Note: the PDK is modified. The flow below ran on IHP SG13G2 with a modified .lib file, in which the cells' delays, pin capacitances and power were randomly rescaled. The results are therefore not those of the original IHP SG13G2. The other PDK files (.lef, .gds, wire RC) are unchanged.

==> src/rtl/cic_comp_fir_pkg.sv <==
// Shared types and constants for the CIC droop-compensation FIR.
// Default taps are Q1.15 with a DC gain of 1.125.
package cic_comp_pkg;

  typedef enum logic [1:0] {
    IDLE  = 2'd0,
    MAC   = 2'd1,
    ROUND = 2'd2
  } state_e;

  localparam int COMP_NUM_TAPS    = 7;
  localparam int COMP_COEFF_WIDTH = 16;

  localparam logic signed [COMP_COEFF_WIDTH-1:0] COMP_COEFFS [COMP_NUM_TAPS] = '{
    -16'sh0800, 16'sh0000, 16'sh2000, 16'sh6000, 16'sh2000, 16'sh0000, -16'sh0800
  };

  // Largest and smallest two's-complement values representable in w bits.
  function automatic longint sat_max(input int w);
    return (longint'(1) <<< (w - 1)) - 1;
  endfunction

  function automatic longint sat_min(input int w);
    return -(longint'(1) <<< (w - 1));
  endfunction

endpackage

==> src/rtl/cic_comp_fir_if.sv <==
// Sample/strobe bundle between the CIC decimator, this filter and the next stage.
interface cic_comp_fir_if #(
  parameter int DATA_WIDTH = 16
);
  logic                         valid_in;
  logic                         bypass;
  logic signed [DATA_WIDTH-1:0] comp_in;
  logic signed [DATA_WIDTH-1:0] comp_out;
  logic                         valid_out;
  logic                         overflow;
  logic                         underflow;
  logic                         busy;
  logic                         drop;

  modport master (
    output valid_in, bypass, comp_in,
    input  comp_out, valid_out, overflow, underflow, busy, drop
  );

  modport slave (
    input  valid_in, bypass, comp_in,
    output comp_out, valid_out, overflow, underflow, busy, drop
  );
endinterface

==> src/rtl/cic_comp_fir_round_sat.sv <==
// Round-half-up, rescale and saturate the MAC accumulator back to sample width.
module comp_round_sat
  import cic_comp_pkg::*;
#(
  parameter int ACC_WIDTH  = 35,
  parameter int DATA_WIDTH = 16,
  parameter int ACC_FRAC   = 30,
  parameter int OUT_FRAC   = 15
) (
  input  logic signed [ACC_WIDTH-1:0]  acc_i,
  output logic signed [DATA_WIDTH-1:0] data_o,
  output logic                         overflow_o,
  output logic                         underflow_o
);
  localparam int SHIFT = ACC_FRAC - OUT_FRAC;
  localparam logic signed [ACC_WIDTH-1:0] HALF  = ACC_WIDTH'(longint'(1) <<< (SHIFT - 1));
  localparam logic signed [ACC_WIDTH-1:0] MAX_V = ACC_WIDTH'(sat_max(DATA_WIDTH));
  localparam logic signed [ACC_WIDTH-1:0] MIN_V = ACC_WIDTH'(sat_min(DATA_WIDTH));

  logic signed [ACC_WIDTH-1:0] rounded;
  logic signed [ACC_WIDTH-1:0] shifted;

  always_comb begin
    rounded     = acc_i + HALF;
    shifted     = rounded >>> SHIFT;
    overflow_o  = 1'b0;
    underflow_o = 1'b0;
    data_o      = shifted[DATA_WIDTH-1:0];
    if (shifted > MAX_V) begin
      data_o     = MAX_V[DATA_WIDTH-1:0];
      overflow_o = 1'b1;
    end else if (shifted < MIN_V) begin
      data_o      = MIN_V[DATA_WIDTH-1:0];
      underflow_o = 1'b1;
    end
  end
endmodule

==> src/rtl/cic_comp_fir.sv <==
// Serial-MAC compensation FIR behind the CIC decimator: one multiplier,
// NUM_TAPS MAC cycles per input sample, then a single round/saturate cycle.
module cic_comp_fir
  import cic_comp_pkg::*;
#(
  parameter int DATA_WIDTH  = 16,
  parameter int DATA_FRAC   = 15,
  parameter int COEFF_WIDTH = 16,
  parameter int COEFF_FRAC  = 15,
  parameter int NUM_TAPS    = 7,
  parameter logic signed [COEFF_WIDTH-1:0] COEFFS [NUM_TAPS] = COMP_COEFFS
) (
  input  logic           clk,
  input  logic           rst_n,
  cic_comp_fir_if.slave  bus
);
  localparam int ACC_WIDTH  = DATA_WIDTH + COEFF_WIDTH + $clog2(NUM_TAPS);
  localparam int PROD_WIDTH = DATA_WIDTH + COEFF_WIDTH;
  localparam int PTR_W      = (NUM_TAPS > 1) ? $clog2(NUM_TAPS) : 1;
  localparam logic [PTR_W-1:0] LAST = PTR_W'(NUM_TAPS - 1);

  state_e                        state_q;
  logic signed [DATA_WIDTH-1:0]  dline_q [NUM_TAPS];
  logic [PTR_W-1:0]              wr_ptr_q, wr_ptr_d;
  logic [PTR_W-1:0]              newest_q;
  logic [PTR_W-1:0]              k_q;
  logic [PTR_W-1:0]              rd_idx;
  logic signed [ACC_WIDTH-1:0]   acc_q;
  logic signed [PROD_WIDTH-1:0]  prod;
  logic signed [ACC_WIDTH-1:0]   prod_ext;
  logic signed [DATA_WIDTH-1:0]  comp_out_q;
  logic                          valid_out_q, overflow_q, underflow_q, drop_q;
  logic signed [DATA_WIDTH-1:0]  rs_data;
  logic                          rs_ovf, rs_udf;

  // Tap k pairs with the sample k steps older than the newest; modular
  // subtraction in PTR_W bits folds the wrap back into 0..NUM_TAPS-1.
  always_comb begin
    wr_ptr_d = (wr_ptr_q == LAST) ? '0 : wr_ptr_q + 1'b1;
    if (newest_q >= k_q) rd_idx = newest_q - k_q;
    else                 rd_idx = PTR_W'(NUM_TAPS) + newest_q - k_q;
    prod     = COEFFS[k_q] * dline_q[rd_idx];
    prod_ext = ACC_WIDTH'(prod);
  end

  comp_round_sat #(
    .ACC_WIDTH  (ACC_WIDTH),
    .DATA_WIDTH (DATA_WIDTH),
    .ACC_FRAC   (DATA_FRAC + COEFF_FRAC),
    .OUT_FRAC   (DATA_FRAC)
  ) u_round_sat (
    .acc_i       (acc_q),
    .data_o      (rs_data),
    .overflow_o  (rs_ovf),
    .underflow_o (rs_udf)
  );

  always_ff @(posedge clk or negedge rst_n) begin
    if (!rst_n) begin
      state_q     <= IDLE;
      wr_ptr_q    <= '0;
      newest_q    <= '0;
      k_q         <= '0;
      acc_q       <= '0;
      comp_out_q  <= '0;
      valid_out_q <= 1'b0;
      overflow_q  <= 1'b0;
      underflow_q <= 1'b0;
      drop_q      <= 1'b0;
      for (int i = 0; i < NUM_TAPS; i++) dline_q[i] <= '0;
    end else begin
      valid_out_q <= 1'b0;
      drop_q      <= 1'b0;
      if (bus.bypass) begin
        // History keeps tracking the input so filtering resumes cleanly.
        state_q     <= IDLE;
        valid_out_q <= bus.valid_in;
        comp_out_q  <= bus.comp_in;
        overflow_q  <= 1'b0;
        underflow_q <= 1'b0;
        if (bus.valid_in) begin
          dline_q[wr_ptr_q] <= bus.comp_in;
          wr_ptr_q          <= wr_ptr_d;
        end
      end else begin
        case (state_q)
          IDLE: begin
            if (bus.valid_in) begin
              dline_q[wr_ptr_q] <= bus.comp_in;
              newest_q          <= wr_ptr_q;
              wr_ptr_q          <= wr_ptr_d;
              acc_q             <= '0;
              k_q               <= '0;
              state_q           <= MAC;
            end
          end
          MAC: begin
            acc_q  <= acc_q + prod_ext;
            drop_q <= bus.valid_in;
            if (k_q == LAST) state_q <= ROUND;
            else             k_q     <= k_q + 1'b1;
          end
          ROUND: begin
            comp_out_q  <= rs_data;
            overflow_q  <= rs_ovf;
            underflow_q <= rs_udf;
            valid_out_q <= 1'b1;
            drop_q      <= bus.valid_in;
            state_q     <= IDLE;
          end
          default: state_q <= IDLE;
        endcase
      end
    end
  end

  assign bus.comp_out  = comp_out_q;
  assign bus.valid_out = valid_out_q;
  assign bus.overflow  = overflow_q;
  assign bus.underflow = underflow_q;
  assign bus.drop      = drop_q;
  assign bus.busy      = (state_q != IDLE);
endmodule
==> src/flat_wrapper.sv <==
// flat-port wrapper written by rule: the top's interface ports become plain ports
module cic_comp_fir_flat import cic_comp_pkg::*;
#(
  parameter int DATA_WIDTH  = 16,
  parameter int DATA_FRAC   = 15,
  parameter int COEFF_WIDTH = 16,
  parameter int COEFF_FRAC  = 15,
  parameter int NUM_TAPS    = 7,
  parameter logic signed [COEFF_WIDTH-1:0] COEFFS [NUM_TAPS] = COMP_COEFFS
)
  (clk, rst_n, bus_valid_in, bus_bypass, bus_comp_in, bus_comp_out, bus_valid_out, bus_overflow, bus_underflow, bus_busy, bus_drop);
  cic_comp_fir_if #(.DATA_WIDTH(DATA_WIDTH)) bus_i ();
  input  logic clk;
  input  logic rst_n;
  input wire logic [$bits(bus_i.valid_in)-1:0] bus_valid_in;
  input wire logic [$bits(bus_i.bypass)-1:0] bus_bypass;
  input wire logic [$bits(bus_i.comp_in)-1:0] bus_comp_in;
  output wire logic [$bits(bus_i.comp_out)-1:0] bus_comp_out;
  output wire logic [$bits(bus_i.valid_out)-1:0] bus_valid_out;
  output wire logic [$bits(bus_i.overflow)-1:0] bus_overflow;
  output wire logic [$bits(bus_i.underflow)-1:0] bus_underflow;
  output wire logic [$bits(bus_i.busy)-1:0] bus_busy;
  output wire logic [$bits(bus_i.drop)-1:0] bus_drop;
  assign bus_i.valid_in = bus_valid_in;
  assign bus_i.bypass = bus_bypass;
  assign bus_i.comp_in = bus_comp_in;
  assign bus_comp_out = bus_i.comp_out;
  assign bus_valid_out = bus_i.valid_out;
  assign bus_overflow = bus_i.overflow;
  assign bus_underflow = bus_i.underflow;
  assign bus_busy = bus_i.busy;
  assign bus_drop = bus_i.drop;
  cic_comp_fir #(.DATA_WIDTH(DATA_WIDTH), .DATA_FRAC(DATA_FRAC), .COEFF_WIDTH(COEFF_WIDTH), .COEFF_FRAC(COEFF_FRAC), .NUM_TAPS(NUM_TAPS), .COEFFS(COEFFS)) u_core (.clk(clk), .rst_n(rst_n), .bus(bus_i));
endmodule
==> config.mk <==
export PLATFORM = ihp-sg13g2
export DESIGN_NAME = cic_comp_fir_flat
export DESIGN_NICKNAME = d
export VERILOG_FILES = /design/src/rtl/cic_comp_fir_pkg.sv /design/src/rtl/cic_comp_fir_if.sv /design/src/rtl/cic_comp_fir_round_sat.sv /design/src/rtl/cic_comp_fir.sv /design/src/flat_wrapper.sv
export SDC_FILE = /design/constraint.sdc
export NUM_CORES = 1
export LEC_CHECK = 0
export BUFFER_PORTS_ARGS = -buffer_cell sg13g2_buf_4
export CAP_MARGIN = 20
export CORE_UTILIZATION = 45
export CTS_BUF_LIST = sg13g2_buf_8
export DETAILED_ROUTE_END_ITERATION = 12
export HOLD_SLACK_MARGIN = 0.02
export LIB_FILES = /design/modified/sg13g2_stdcell_typ_1p20V_25C.lib
export PLACE_DENSITY = 0.64
export SYNTH_ARGS = -nofsm -noshare
export SYNTH_HDL_FRONTEND = slang
export SYNTH_HIERARCHICAL = 1
export SYNTH_SLANG_ARGS = --single-unit
==> constraint.sdc <==
create_clock -name clk -period 8.26 [get_ports clk]
set_input_delay 1.652 -clock clk [delete_from_list [all_inputs] [get_ports clk]]
set_output_delay 1.652 -clock clk [all_outputs]
set_load 0.005 [all_outputs]
==> ihp-sg13g2_excerpts/config.mk <==
# Excerpt of ihp-sg13g2/config.mk
# The design's config.mk overrides what is set with ?=.
export DONT_USE_CELLS += \
sg13g2_lgcp_1 \
sg13g2_sighold \
sg13g2_slgcp_1 \
sg13g2_dfrbp_2
export MIN_ROUTING_LAYER    ?= Metal2
export MAX_ROUTING_LAYER    ?= Metal5
==> ihp-sg13g2_excerpts/tech.lef <==
# Excerpt of ihp-sg13g2/lef/sg13g2_tech.lef
LAYER Metal1
  TYPE ROUTING ;
  DIRECTION HORIZONTAL ;
  PITCH 0.42 ;
  WIDTH 0.16 ;
END Metal1
LAYER Metal2
  TYPE ROUTING ;
  DIRECTION VERTICAL ;
  PITCH 0.48 ;
  WIDTH 0.20 ;
END Metal2
LAYER Metal3
  TYPE ROUTING ;
  DIRECTION HORIZONTAL ;
  PITCH 0.42 ;
  WIDTH 0.20 ;
END Metal3
LAYER Metal4
  TYPE ROUTING ;
  DIRECTION VERTICAL ;
  PITCH 0.48 ;
  WIDTH 0.20 ;
END Metal4
LAYER Metal5
  TYPE ROUTING ;
  DIRECTION HORIZONTAL ;
  PITCH 0.42 ;
  WIDTH 0.20 ;
END Metal5
# Excerpt of ihp-sg13g2/lef/sg13g2_stdcell.lef
SITE CoreSite
  CLASS CORE ;
  SIZE 0.48 BY 3.78 ;
END CoreSite
==> ihp-sg13g2_excerpts/setRC.tcl <==
# Excerpt of ihp-sg13g2/setRC.tcl
# kohm/um and pF/um, for estimates until the routed wires are extracted.
set_layer_rc -layer Metal2 -resistance 2.53519E-03 -capacitance 1.69121E-04
set_layer_rc -layer Metal3 -resistance 1.54329E-03 -capacitance 1.82832E-04
set_layer_rc -layer Metal4 -resistance 6.31424E-04 -capacitance 1.66454E-04
set_layer_rc -layer Metal5 -resistance 6.84051E-04 -capacitance 8.57431E-05
set_wire_rc -signal -resistance 2.07259E-03 -capacitance 1.73072E-04
set_wire_rc -clock -resistance 2.48603E-03 -capacitance 1.44812E-04
==> ihp-sg13g2_excerpts/modified/cells.lib <==
/* modified .lib: these are not the original PDK's values */
/* An excerpt, not the whole library; the values are the modified ones that the flow read. It holds,
   for a selection of cell families, the type with the most instances after synthesis of run 1. It
   also covers part of the worst setup path after layout of run 1. Some of that path's arcs have
   their delay table, with only the index points near the path's slews and loads. Of an arc's
   conditions, only those that set its delay on the path are kept. Further tables are examples, with
   their first few index points only. Everything else is left out. */
/* /design/modified/sg13g2_stdcell_typ_1p20V_25C.lib (modified) */
library (sg13g2_stdcell_typ_1p20V_25C) {
  delay_model : table_lookup;
  capacitive_load_unit (1,pf);
  leakage_power_unit : "1pW";
  time_unit : "1ns";
  voltage_unit : "1V";
  nom_voltage : 1.2;
  power_lut_template (POWER_7x7ds1) {
    variable_1 : input_transition_time;
    variable_2 : total_output_net_capacitance;
  }
  lu_table_template (TIMING_DELAY_7x7ds1) {
    variable_1 : input_net_transition;
    variable_2 : total_output_net_capacitance;
  }
  power_lut_template (passive_POWER_7x1ds1) {
    variable_1 : input_transition_time;
  }
  cell (sg13g2_a21oi_1) {
    area : 9.072;
    cell_leakage_power : 42.3565;
    pin (Y) {
      direction : "output";
      function : "!((A1*A2)+B1)";
    }
    pin (A1) {
      direction : "input";
      capacitance : 0.00319476;
      rise_capacitance : 0.00316508;
      fall_capacitance : 0.00322444;
    }
    pin (A2) {
      direction : "input";
      capacitance : 0.00323246;
      rise_capacitance : 0.00328157;
      fall_capacitance : 0.00318335;
    }
    pin (B1) {
      direction : "input";
      capacitance : 0.00305099;
      rise_capacitance : 0.00312573;
      fall_capacitance : 0.00297626;
    }
  }
  cell (sg13g2_a22oi_1) {
    area : 10.8486;
    pin (Y) {
      direction : "output";
      function : "!((A1*A2)+(B1*B2))";
      timing () {
        related_pin : "A1";
        timing_sense : negative_unate;
        timing_type : combinational;
        when : "(A2 * B1)";
        cell_fall (TIMING_DELAY_7x7ds1) {
          index_1 ("0.0186, 0.0966");
          index_2 ("0.001, 0.0234, 0.039");
          values ( \
            "0.0498275, 0.15643, 0.228313", \
            "0.0852165, 0.203514, 0.275863" \
          );
        }
      }
    }
    pin (A1) {
      direction : "input";
      capacitance : 0.00328983;
      rise_capacitance : 0.0032654;
      fall_capacitance : 0.00331425;
    }
    pin (A2) {
      direction : "input";
      capacitance : 0.00328143;
      rise_capacitance : 0.00333588;
      fall_capacitance : 0.00322699;
    }
    pin (B1) {
      direction : "input";
      capacitance : 0.00322014;
      rise_capacitance : 0.00336555;
      fall_capacitance : 0.00307474;
    }
    pin (B2) {
      direction : "input";
      capacitance : 0.00319631;
      rise_capacitance : 0.00326352;
      fall_capacitance : 0.00312912;
    }
  }
  cell (sg13g2_and2_1) {
    area : 9.072;
    cell_leakage_power : 72.9333;
    pin (X) {
      direction : "output";
      function : "(A*B)";
      timing () {
        related_pin : "A";
        timing_sense : positive_unate;
        timing_type : combinational;
        cell_rise (TIMING_DELAY_7x7ds1) {
          index_1 ("0.0186, 0.0966, 0.174");
          index_2 ("0.001, 0.0234, 0.039");
          values ( \
            "0.0841978, 0.171554, 0.227057", \
            "0.125079, 0.213671, 0.269077", \
            "0.151906, 0.241548, 0.297241" \
          );
        }
      }
    }
    pin (A) {
      direction : "input";
      capacitance : 0.00249171;
      rise_capacitance : 0.00249348;
      fall_capacitance : 0.00248993;
    }
    pin (B) {
      direction : "input";
      capacitance : 0.0024854;
      rise_capacitance : 0.00253771;
      fall_capacitance : 0.00243309;
    }
  }
  cell (sg13g2_buf_1) {
    area : 7.2576;
    cell_leakage_power : 66.1902;
    pin (X) {
      direction : "output";
      function : "A";
    }
    pin (A) {
      direction : "input";
      capacitance : 0.00255763;
      rise_capacitance : 0.00259078;
      fall_capacitance : 0.00252448;
    }
  }
  cell (sg13g2_buf_2) {
    area : 9.072;
    pin (X) {
      direction : "output";
      function : "A";
      timing () {
        related_pin : "A";
        timing_sense : positive_unate;
        timing_type : combinational;
        cell_rise (TIMING_DELAY_7x7ds1) {
          index_1 ("0.0966, 0.174");
          index_2 ("0.001, 0.0468, 0.078");
          values ( \
            "0.127171, 0.224023, 0.283478", \
            "0.160117, 0.258983, 0.31853" \
          );
        }
      }
    }
    pin (A) {
      direction : "input";
      capacitance : 0.00295976;
      rise_capacitance : 0.00300919;
      fall_capacitance : 0.00291034;
    }
  }
  cell (sg13g2_dfrbpq_1) {
    area : 48.9888;
    cell_leakage_power : 234.837;
    pin (Q) {
      direction : "output";
      function : "IQ";
    }
    pin (CLK) {
      direction : "input";
      capacitance : 0.00229883;
      rise_capacitance : 0.00246456;
      fall_capacitance : 0.00210549;
      internal_power () {
        rise_power (passive_POWER_7x1ds1) {
          index_1 ("0.0186, 0.0966");
          values ( \
            "0.0106049, 0.0102341" \
          );
        }
      }
    }
    pin (D) {
      direction : "input";
      capacitance : 0.00117828;
      rise_capacitance : 0.00116991;
      fall_capacitance : 0.00118667;
    }
    pin (RESET_B) {
      direction : "input";
      capacitance : 0.00422193;
      rise_capacitance : 0.00423017;
      fall_capacitance : 0.00421506;
    }
    ff (IQ,IQN) {
      clear : "RESET_B'";
      clocked_on : "CLK";
      next_state : "D";
    }
  }
  cell (sg13g2_dfrbpq_2) {
    area : 50.8032;
    pin (Q) {
      direction : "output";
      function : "IQ";
      timing () {
        related_pin : "CLK";
        timing_sense : non_unate;
        timing_type : rising_edge;
        cell_rise (TIMING_DELAY_7x7ds1) {
          index_1 ("0.0186, 0.0966");
          index_2 ("0.001, 0.0468");
          values ( \
            "0.254568, 0.363652", \
            "0.311643, 0.420713" \
          );
        }
      }
    }
    pin (CLK) {
      direction : "input";
      capacitance : 0.00230662;
      rise_capacitance : 0.00247263;
      fall_capacitance : 0.00211294;
    }
    pin (D) {
      direction : "input";
      capacitance : 0.00118132;
      rise_capacitance : 0.00117306;
      fall_capacitance : 0.00118959;
    }
    pin (RESET_B) {
      direction : "input";
      capacitance : 0.0042585;
      rise_capacitance : 0.0042671;
      fall_capacitance : 0.00425133;
    }
    ff (IQ,IQN) {
      clear : "RESET_B'";
      clocked_on : "CLK";
      next_state : "D";
    }
  }
  cell (sg13g2_inv_1) {
    area : 5.4432;
    cell_leakage_power : 37.1719;
    pin (Y) {
      direction : "output";
      function : "!(A)";
      timing () {
        related_pin : "A";
        timing_sense : negative_unate;
        timing_type : combinational;
        cell_rise (TIMING_DELAY_7x7ds1) {
          index_1 ("0.0186, 0.0966");
          index_2 ("0.001, 0.0234, 0.039");
          values ( \
            "0.0220042, 0.0908397, 0.137107", \
            "0.0426217, 0.136296, 0.184406" \
          );
        }
      }
    }
    pin (A) {
      direction : "input";
      capacitance : 0.00298215;
      rise_capacitance : 0.00303597;
      fall_capacitance : 0.00292834;
    }
  }
  cell (sg13g2_mux2_1) {
    area : 18.144;
    cell_leakage_power : 147.803;
    pin (X) {
      direction : "output";
      function : "(!S*A0)+(S*A1)";
      timing () {
        related_pin : "S";
        timing_sense : negative_unate;
        timing_type : combinational;
        when : "(A0 * !A1)";
        cell_fall (TIMING_DELAY_7x7ds1) {
          index_1 ("0.0186, 0.0966, 0.174");
          index_2 ("0.001, 0.0234");
          values ( \
            "0.223157, 0.329541", \
            "0.276907, 0.383175", \
            "0.311158, 0.417236" \
          );
        }
      }
      internal_power () {
        related_pin : "S";
        rise_power (POWER_7x7ds1) {
          index_1 ("0.0186, 0.0966");
          index_2 ("0.001, 0.0234");
          values ( \
            "0.0115275, 0.0120109", \
            "0.0114115, 0.0118703" \
          );
        }
      }
    }
    pin (A0) {
      direction : "input";
      capacitance : 0.00261372;
      rise_capacitance : 0.00265363;
      fall_capacitance : 0.0025738;
    }
    pin (A1) {
      direction : "input";
      capacitance : 0.00271153;
      rise_capacitance : 0.00275129;
      fall_capacitance : 0.00267178;
    }
    pin (S) {
      direction : "input";
      capacitance : 0.00474729;
      rise_capacitance : 0.00479079;
      fall_capacitance : 0.00470379;
    }
  }
  cell (sg13g2_nand2_1) {
    area : 7.2576;
    cell_leakage_power : 36.5605;
    pin (Y) {
      direction : "output";
      function : "!(A*B)";
    }
    pin (A) {
      direction : "input";
      capacitance : 0.00314566;
      rise_capacitance : 0.00319113;
      fall_capacitance : 0.0031002;
    }
    pin (B) {
      direction : "input";
      capacitance : 0.00324615;
      rise_capacitance : 0.00337467;
      fall_capacitance : 0.00311762;
    }
  }
  cell (sg13g2_nand3_1) {
    area : 9.072;
    pin (Y) {
      direction : "output";
      function : "!(A*B*C)";
      timing () {
        related_pin : "B";
        timing_sense : negative_unate;
        timing_type : combinational;
        cell_fall (TIMING_DELAY_7x7ds1) {
          index_1 ("0.0186, 0.0966");
          index_2 ("0.001, 0.0234, 0.039");
          values ( \
            "0.0783728, 0.277305, 0.414017", \
            "0.116572, 0.327906, 0.465306" \
          );
        }
      }
    }
    pin (A) {
      direction : "input";
      capacitance : 0.00313895;
      rise_capacitance : 0.00317816;
      fall_capacitance : 0.00309974;
    }
    pin (B) {
      direction : "input";
      capacitance : 0.00328034;
      rise_capacitance : 0.00339525;
      fall_capacitance : 0.00316544;
    }
    pin (C) {
      direction : "input";
      capacitance : 0.0032473;
      rise_capacitance : 0.00337927;
      fall_capacitance : 0.00311532;
    }
  }
  cell (sg13g2_nor2_1) {
    area : 7.2576;
    cell_leakage_power : 36.4863;
    pin (Y) {
      direction : "output";
      function : "!(A+B)";
    }
    pin (A) {
      direction : "input";
      capacitance : 0.00319271;
      rise_capacitance : 0.00316279;
      fall_capacitance : 0.00322264;
    }
    pin (B) {
      direction : "input";
      capacitance : 0.00306501;
      rise_capacitance : 0.00314241;
      fall_capacitance : 0.00298761;
    }
  }
  cell (sg13g2_nor2b_2) {
    area : 12.7008;
    pin (Y) {
      direction : "output";
      function : "!(A+!B_N)";
      timing () {
        related_pin : "B_N";
        timing_sense : positive_unate;
        timing_type : combinational;
        cell_rise (TIMING_DELAY_7x7ds1) {
          index_1 ("0.0966, 0.174, 0.3294");
          index_2 ("0.001, 0.0468");
          values ( \
            "0.160886, 0.347935", \
            "0.195725, 0.383869", \
            "0.246876, 0.437227" \
          );
        }
      }
    }
    pin (A) {
      direction : "input";
      capacitance : 0.00595523;
      rise_capacitance : 0.00611938;
      fall_capacitance : 0.0057911;
    }
    pin (B_N) {
      direction : "input";
      capacitance : 0.00281449;
      rise_capacitance : 0.00286127;
      fall_capacitance : 0.00276772;
    }
  }
  cell (sg13g2_o21ai_1) {
    area : 9.072;
    cell_leakage_power : 67.1192;
    pin (Y) {
      direction : "output";
      function : "!((A1+A2)*B1)";
      timing () {
        related_pin : "A2";
        timing_sense : negative_unate;
        timing_type : combinational;
        cell_rise (TIMING_DELAY_7x7ds1) {
          index_1 ("0.0186, 0.0966, 0.174, 0.3294");
          index_2 ("0.001, 0.0234, 0.039");
          values ( \
            "0.0947438, 0.35051, 0.524452", \
            "0.142394, 0.408227, 0.58274", \
            "0.175838, 0.464608, 0.63983", \
            "0.224088, 0.569417, 0.754965" \
          );
        }
      }
      internal_power () {
        related_pin : "B1";
        rise_power (POWER_7x7ds1) {
          index_1 ("0.0186, 0.0966");
          index_2 ("0.001, 0.0234");
          values ( \
            "0.00191602, 0.00249704", \
            "0.0017425, 0.00223001" \
          );
        }
      }
    }
    pin (A1) {
      direction : "input";
      capacitance : 0.003911;
      rise_capacitance : 0.00401845;
      fall_capacitance : 0.00380355;
    }
    pin (A2) {
      direction : "input";
      capacitance : 0.0038751;
      rise_capacitance : 0.00409195;
      fall_capacitance : 0.00365825;
    }
    pin (B1) {
      direction : "input";
      capacitance : 0.00372317;
      rise_capacitance : 0.00382756;
      fall_capacitance : 0.00361878;
    }
  }
  cell (sg13g2_or2_1) {
    area : 9.072;
    cell_leakage_power : 44.809;
    pin (X) {
      direction : "output";
      function : "(A+B)";
    }
    pin (A) {
      direction : "input";
      capacitance : 0.00241938;
      rise_capacitance : 0.00241011;
      fall_capacitance : 0.00242863;
    }
    pin (B) {
      direction : "input";
      capacitance : 0.00225118;
      rise_capacitance : 0.00230198;
      fall_capacitance : 0.00220036;
    }
  }
  cell (sg13g2_or3_2) {
    area : 14.5152;
    pin (X) {
      direction : "output";
      function : "(A+B+C)";
      timing () {
        related_pin : "C";
        timing_sense : positive_unate;
        timing_type : combinational;
        cell_rise (TIMING_DELAY_7x7ds1) {
          index_1 ("0.0186, 0.0966, 0.174");
          index_2 ("0.0468, 0.078");
          values ( \
            "0.153506, 0.201809", \
            "0.199973, 0.248391", \
            "0.233117, 0.281523" \
          );
        }
      }
    }
    pin (A) {
      direction : "input";
      capacitance : 0.00253398;
      rise_capacitance : 0.0025421;
      fall_capacitance : 0.00252584;
    }
    pin (B) {
      direction : "input";
      capacitance : 0.00247111;
      rise_capacitance : 0.0025052;
      fall_capacitance : 0.00243701;
    }
    pin (C) {
      direction : "input";
      capacitance : 0.00234878;
      rise_capacitance : 0.0024451;
      fall_capacitance : 0.00225245;
    }
  }
  cell (sg13g2_tielo) {
    area : 7.2576;
    cell_leakage_power : 41.0721;
    pin (L_LO) {
      direction : "output";
      function : "0";
    }
  }
  cell (sg13g2_xnor2_1) {
    area : 14.5152;
    cell_leakage_power : 111.017;
    pin (Y) {
      direction : "output";
      function : "!(A^B)";
      timing () {
        related_pin : "A";
        timing_sense : non_unate;
        timing_type : combinational;
        cell_rise (TIMING_DELAY_7x7ds1) {
          index_1 ("0.0186, 0.0966, 0.174");
          index_2 ("0.001, 0.0234");
          values ( \
            "0.0728908, 0.249796", \
            "0.109797, 0.292901", \
            "0.132723, 0.330132" \
          );
        }
      }
    }
    pin (A) {
      direction : "input";
      capacitance : 0.00528448;
      rise_capacitance : 0.00531568;
      fall_capacitance : 0.00525328;
    }
    pin (B) {
      direction : "input";
      capacitance : 0.00478301;
      rise_capacitance : 0.00480303;
      fall_capacitance : 0.00476299;
    }
  }
}
(results with the modified .lib)
**Use of the excerpt's cells after synthesis of run 1**

Cells by type:

| library cell | count | area of all instances (um^2) |
|---|---|---|
| o21ai_1 | 272 | 2467.6 |
| nand2_1 | 271 | 1966.8 |
| buf_1 | 259 | 1879.7 |
| a21oi_1 | 215 | 1950.5 |
| nor2_1 | 175 | 1270.1 |
| dfrbpq_1 | 167 | 8181.1 |
| xnor2_1 | 146 | 2119.2 |
| nand3_1 | 140 | 1270.1 |
| mux2_1 | 135 | 2449.4 |
| inv_1 | 84 | 457.2 |
| and2_1 | 76 | 689.5 |
| buf_2 | 67 | 607.8 |
| a22oi_1 | 55 | 596.7 |
| or2_1 | 32 | 290.3 |
| nor2b_2 | 3 | 38.1 |
| or3_2 | 1 | 14.5 |
| tielo | 1 | 7.3 |
| other types (22) | 687 | 8867.0 |
| total | 2786 | 35122.9 |

**Slew, load and delay along the final worst setup path of run 1**

Extracted parasitics: loads include the wires, and delays are computed at the effective capacitance, not at the whole load.

- Path type: register to register
- Clock arrival at the launching flip-flop: 0.4790 ns

Arcs:

| library cell | arc | edges | wire delay to the input (ns) | input slew (ns) | load (pF) | arc delay (ns) | output arrival (ns) |
|---|---|---|---|---|---|---|---|
| dfrbpq_2 | CLK -> Q | rise -> rise | 0.0000 | 0.0316 | 0.0286 | 0.3295 | 0.8084 |
| nor2b_2 | B_N -> Y | rise -> rise | 0.0002 | 0.1050 | 0.0224 | 0.2518 | 1.0605 |
| buf_2 | A -> X | rise -> rise | 0.0002 | 0.1559 | 0.0254 | 0.2045 | 1.2652 |
| a22oi_1 | A1 -> Y | rise -> fall | 0.0001 | 0.0877 | 0.0193 | 0.1766 | 1.4419 |
| nor2_2 | B -> Y | fall -> rise | 0.0003 | 0.1737 | 0.0202 | 0.2032 | 1.6455 |
| or3_2 | C -> X | rise -> rise | 0.0002 | 0.1724 | 0.0471 | 0.2321 | 1.8778 |
| mux2_1 | S -> X | rise -> fall | 0.0016 | 0.1175 | 0.0158 | 0.3562 | 2.2355 |
| a22oi_1 | A2 -> Y | fall -> rise | 0.0004 | 0.1171 | 0.0164 | 0.2136 | 2.4495 |
| nand2_2 | B -> Y | rise -> fall | 0.0003 | 0.2108 | 0.0205 | 0.1968 | 2.6466 |
| xnor2_1 | A -> Y | fall -> rise | 0.0002 | 0.1348 | 0.0163 | 0.2512 | 2.8980 |
| buf_1 | A -> X | rise -> rise | 0.0002 | 0.2259 | 0.0092 | 0.1882 | 3.0864 |
| mux2_1 | S -> X | rise -> fall | 0.0001 | 0.0703 | 0.0114 | 0.3080 | 3.3945 |
| [14 not listed] | - | - | - | - | - | - | - |
| buf_1 | A -> X | fall -> fall | 0.0000 | 0.0306 | 0.0043 | 0.0896 | 6.4875 |
| buf_1 | A -> X | fall -> fall | 0.0001 | 0.0319 | 0.0052 | 0.0936 | 6.5811 |
| buf_1 | A -> X | fall -> fall | 0.0001 | 0.0356 | 0.0045 | 0.0931 | 6.6743 |
| buf_1 | A -> X | fall -> fall | 0.0000 | 0.0329 | 0.0118 | 0.1162 | 6.7906 |
| o21ai_1 | A2 -> Y | fall -> rise | 0.0001 | 0.0616 | 0.0110 | 0.2370 | 7.0277 |
| o21ai_1 | A1 -> Y | rise -> fall | 0.0001 | 0.2290 | 0.0134 | 0.2706 | 7.2984 |
| a21o_1 | B1 -> X | fall -> fall | 0.0004 | 0.2296 | 0.0084 | 0.2025 | 7.5013 |
| nand3_1 | B -> Y | fall -> rise | 0.0000 | 0.0517 | 0.0052 | 0.0797 | 7.5810 |
| nand3_1 | B -> Y | rise -> fall | 0.0000 | 0.0680 | 0.0135 | 0.2178 | 7.7989 |
| o21ai_1 | A1 -> Y | fall -> rise | 0.0002 | 0.2128 | 0.0055 | 0.2523 | 8.0513 |
| xnor2_1 | B -> Y | rise -> fall | 0.0000 | 0.1766 | 0.0085 | 0.1665 | 8.2178 |
| o21ai_1 | A2 -> Y | fall -> rise | 0.0001 | 0.0998 | 0.0017 | 0.1523 | 8.3703 |

- Arrival: 8.3703 ns
- Required time: 8.5287 ns
- Slack: 0.1584 ns

(results with the modified .lib)
==> impl_metrics.ini, run 1 <==
[global_routing]
grt_pass1_wl_mm = 137
track_usage_pct = 11.7
first_global_vias = 20100
grt_max_degree = 17
grt-ovfl-total = 0
antenna_found_initial = 0

[clock_network]
clk_latency_ps = 490
cts_tree = done
cts-root-buf = buf_8
cts_buffer_depth = 3
cts.sinks = 167
htree_levels = 5
numCtsBuffers = 49
path_clk_slew_ps = 50
holdBufCountCts = 0

[layout]
seq_area_sq_um = 8190
fillerInstances = 4678
layout_commonest_cell = buf_1
drive_gt1_share_pct = 10.7
layout_common_cells = buf_1 (463), o21ai_1 (272), nand2_1 (252), a21oi_1 (207)
final_nets = 3091
fin_area_sq_um = 38400
areaGrowthSynthToFinish_pct = 9.23
multi_input_area_sq_um = 23200
final_cell_count_no_fill = 3076
diodes = 0

[die]
nWellTaps = 0
die-area_sq_um = 98800
coreArea_sq_um = 77000
dieWidth_um = 314
initial_core_util_pct = 45.6
die_h_um = 314
fp-row-count = 73
io_pins = 41

[place]
hpwl_mm = 72.5
placed_area_sq_um = 34600
place_inst = 2783
io_buffers = 40
place.gp.congestion = 0.624

[run_status]
violations = max-fanout violations
status = finished, violations left

[routing]
wl_per_cell_um = 30.0
vias = 21900
vias_per_cell = 7.11
totalWireLength_mm = 92.4
drt_iter0_markers = 1779
drc = 0
drtAntennaViolNets = 0
first_pass_iters = 5
wl_metal4_mm = 7.35
metal2_length_mm = 43.0
dr_wl_metal3_mm = 41.5

[timing]
tightest_slew_ps = 741
setup_violations = 0
slew_headroom_pct = 70.5
clock_skew_ps = 22.6
period_share_pct = 98.1
fmax_ghz = 0.123
period_needed_ps = 8100
hold_viol = 0
drv_fanout = 1
rsz0062_at_grt = true
final-max-slew-violation-count = 0

[yosys]
netlist_area_sq_um = 35100
yosysWarningCount = 5
synth_nets = 2805
syn_avg_cell_area_sq_um = 12.6
post_synth_inst_count = 2785

[flow_run]
cap_viol_max_count = 0

[setup_path]
cp.required_ps = 8530
critPathMaxStageDelay_ps = 360
r2r_start = u_core/newest_q[2]$_DFFE_PN0P_
arrival_ps = 8370
crit_top_cell = buf_1
cp_slowest_cell = mux2_1
crit_start = u_core/newest_q[2]$_DFFE_PN0P_
crit_fanout = 8
r2r_setup_slack_ps = 160
endpoint_kind = flip-flop
start_kind = flip-flop
critical_path_class = reg2reg

[hold_path]
hold_class = reg2reg
hp-start = u_core/bus.overflow$_DFFE_PN0P_
routing by layer:
metal / global-route usage, % / vias to the layer above / part of all wire (%)
Metal1: - / 10400 / -
Metal2: 27.3 / 10200 / 47
Metal3: 19.2 / 1196 / 45
Metal4: 0.841 / 63 / 8.0
Metal5: 0.126 / - / 0.55
critical path: cells and delay by family, from the launching register on:
family	cells	cell delay, ps
AOI/OAI and AO/OA	13	2980
and+or+nand+nor	9	1820
xor gates and xnor gates	2	420
muxes	2	670
DFF	1	330
buffers and inverters	11	1660
worst paths after layout:
check                                                           to  cells past startpoint
worst max-delay path                  u_core/acc_q[27]$_DFFE_PN0P_                     37
worst min-delay path               u_core/bus.overflow$_DFFE_PN0P_                      2
worst max register to register        u_core/acc_q[27]$_DFFE_PN0P_                     37
worst min register to register     u_core/bus.overflow$_DFFE_PN0P_                      2
max in group asynchronous       u_core/bus.comp_out[2]$_DFFE_PN0P_                      7
min in group asynchronous            u_core/dline_q[8]$_DFFE_PN0P_                      1
area by class of cell:
type,instances,share of cell area [%]
clock buffer,49,3.01
clock inverter,7,0.0993
inverter,84,1.20
multi-input combinational,2148,60.5
sequential,167,21.4
timing repair buffer,621,13.8
timing repair:
item                       CTS  global route
resized for setup           10           167
pin swaps                   21           164
setup buffers               44           194
setup endpoints to repair    2             7
hold endpoints to repair     0             0
state kept, by name, indices dropped and copies added (netlist names):
| register | count |
|---|---|
| u_core/dline_q | 112 |
| u_core/acc_q | 24 |
| u_core/bus.comp_out | 16 |
| u_core/k_q | 3 |
| u_core/newest_q | 3 |
| u_core/wr_ptr_q | 3 |
| u_core/state_q | 2 |
| u_core/bus.drop | 1 |
| u_core/bus.overflow | 1 |
| u_core/bus.underflow | 1 |
| u_core/bus.valid_out | 1 |
per-stage QoR:
| step | utilization (%) | TNS, ps | hold WS [ps] | setup slack [ps] |
|---|---|---|---|---|
| floorplan | - | 0 | 432 | 656 |
| global placement | 45.0 | -244 | 441 | -244 |
| detailed placement | 45.0 | -492 | 451 | -402 |
| CTS | 47.1 | 0 | 467 | 3.95 |
| global route | 49.8 | -1490 | 490 | -424 |
| finish | 49.8 | 0 | 459 | 158 |
Power of run 1 is not shown: default switching activity piles up to over one toggle a cycle in this logic, so the estimate is an artifact.
==> inputs of run 2 (changes only) <==
RECOVER_POWER = 100   (was not set)
(results with the modified .lib)
==> run 2 against run 1 <==
  * The flow still finishes with violations (max-fanout violations)
  * Register-to-register slack worse by 40 ps
  * Global-route usage unchanged
  * Final area about the same
  * Via count down 0.46%
  * Worst setup slack worse by 44 ps
  * Die area unchanged
  * Critical endpoint unchanged
==> impl_metrics.ini, run 2 (synthesis results as in run 1) <==
[clock_network]
htree_levels = 5
cts-root-buf = buf_8
clk_latency_ps = 490
numCtsBuffers = 49
holdBufCountCts = 0
cts_tree = done
cts_buffer_depth = 3
cts.sinks = 167
path_clk_slew_ps = 50

[routing]
vias_per_cell = 7.08
wl_per_cell_um = 30.1
totalWireLength_mm = 92.4
drc = 0
metal2_length_mm = 42.8
drt_iter0_markers = 1615
dr_wl_metal3_mm = 41.5
wl_metal4_mm = 7.61
drtAntennaViolNets = 0
first_pass_iters = 5
vias = 21800

[die]
fp-row-count = 73
dieWidth_um = 314
die_h_um = 314
nWellTaps = 0
coreArea_sq_um = 77000
initial_core_util_pct = 45.6
io_pins = 41
die-area_sq_um = 98800

[timing]
drv_fanout = 1
tightest_slew_ps = 921
final-max-slew-violation-count = 0
slew_headroom_pct = 63.3
rsz0062_at_grt = true
clock_skew_ps = 22.2
fmax_ghz = 0.123
hold_viol = 0
period_share_pct = 98.6
hold_slack_ps = 445
setup_violations = 0
period_needed_ps = 8150

[place]
io_buffers = 40
hpwl_mm = 72.5
place_inst = 2783
place.gp.congestion = 0.624

[layout]
final_nets = 3091
regMostFlops = u_core/dline_q
final_cell_count_no_fill = 3076
drive_gt1_share_pct = 9.85
largest_register_ffs = 112
layout_commonest_cell = buf_1
fillerInstances = 4682
layout_common_cells = buf_1 (466), o21ai_1 (272), nand2_1 (253), a21oi_1 (207)
diodes = 0
areaGrowthSynthToFinish_pct = 9.14

[setup_path]
rr_worst_depth = 38
r2r_start = u_core/newest_q[2]$_DFFE_PN0P_
r2r_setup_slack_ps = 110
crit_top_cell = buf_1
cp.required_ps = 8530
endpoint_kind = flip-flop
critical_path_class = reg2reg
cp_slowest_cell = mux2_2
start_kind = flip-flop
arrival_ps = 8410
critPathMaxStageDelay_ps = 340
crit_fanout = 7
timing.rr.end = u_core/acc_q[27]$_DFFE_PN0P_

[hold_path]
hold_class = reg2reg
hold-path-cell-count = 2
min_to = u_core/bus.overflow$_DFFE_PN0P_
hp-start = u_core/bus.overflow$_DFFE_PN0P_

[global_routing]
antenna_found_initial = 0
grt_util_metal2_pct = 27.3
grt_pass1_wl_mm = 137
first_global_vias = 20100
metal4_usage_pct = 0.841
top_usage_layer = Metal2
grt_max_degree = 17
track_usage_pct = 11.7
grt-ovfl-total = 0
use_metal3_pct = 19.2

[flow_run]
cap_viol_max_count = 0

[run_status]
status = finished, violations left
violations = max-fanout violations
-- run 2: area by class of cell --
cell class,instances,area (sq um),area share (%)
Clock buffer,49,1160,3.02
Timing Repair Buffer,621,5290,13.8
Sequential cell,167,8190,21.4
Inverter,84,459,1.20
Multi-Input combinational cell,2148,23200,60.5
Clock inverter,7,38.1,0.0994
-- run 2: worst max-delay path: cells and delay by family (launching register included) --
| family | cells | cell delay (ps) |
|---|---|---|
| buffers and inverters | 12 | 1810 |
| AND/OR/NAND/NOR | 9 | 1690 |
| flip-flops | 1 | 310 |
| XOR/XNOR | 2 | 410 |
| multiplexers | 2 | 650 |
| AO/OA/AOI/OAI | 13 | 3080 |
-- run 2: how the worst max path moves through the flow --
stage,from,endpoint,slack [ps],cells past startpoint
final,u_core/newest_q[2]$_DFFE_PN0P_,u_core/acc_q[27]$_DFFE_PN0P_,110,38
after global routing,u_core/k_q[2]$_DFFE_PN0P_,u_core/acc_q[27]$_DFFE_PN0P_,-420,39
after CTS,u_core/k_q[2]$_DFFE_PN0P_,u_core/acc_q[34]$_DFFE_PN0P_,4,37
after detailed placement,u_core/newest_q[2]$_DFFE_PN0P_,u_core/acc_q[34]$_DFFE_PN0P_,-400,34
after global placement,u_core/k_q[0]$_DFFE_PN0P_,u_core/acc_q[34]$_DFFE_PN0P_,-240,34
after floorplan,u_core/k_q[2]$_DFFE_PN0P_,u_core/acc_q[34]$_DFFE_PN0P_,660,41
-- run 2: what timing repair did --
item / in CTS / in global routing
pin swaps: 21 / 164
setup buffers: 44 / 194
endpoints found under the hold margin: 0 / 0
endpoints found under the setup margin: 2 / 7
resized for setup: 10 / 167
-- run 2: routing by layer --
metal | part of all wire (%) | vias up
Metal4 | 8.2 | 46
Metal5 | 0.54 | -
Metal1 | - | 10400
Metal3 | 45 | 1184
Metal2 | 46 | 10100
-- run 2: per-stage QoR --
| step | instance area [sq um] | utilization, % | setup WS, ps | TNS (ps) |
|---|---|---|---|---|
| after CTS | 36200 | 47.1 | 3.95 | 0 |
| after global placement | 34600 | 45.0 | -244 | -244 |
| final | 38300 | 49.8 | 114 | 0 |
| after detailed placement | 34600 | 45.0 | -402 | -492 |
| after global routing | 38300 | 49.8 | -424 | -1490 |
| after floorplan | 35100 | - | 656 | 0 |
Power of run 2 is left out for the same reason.
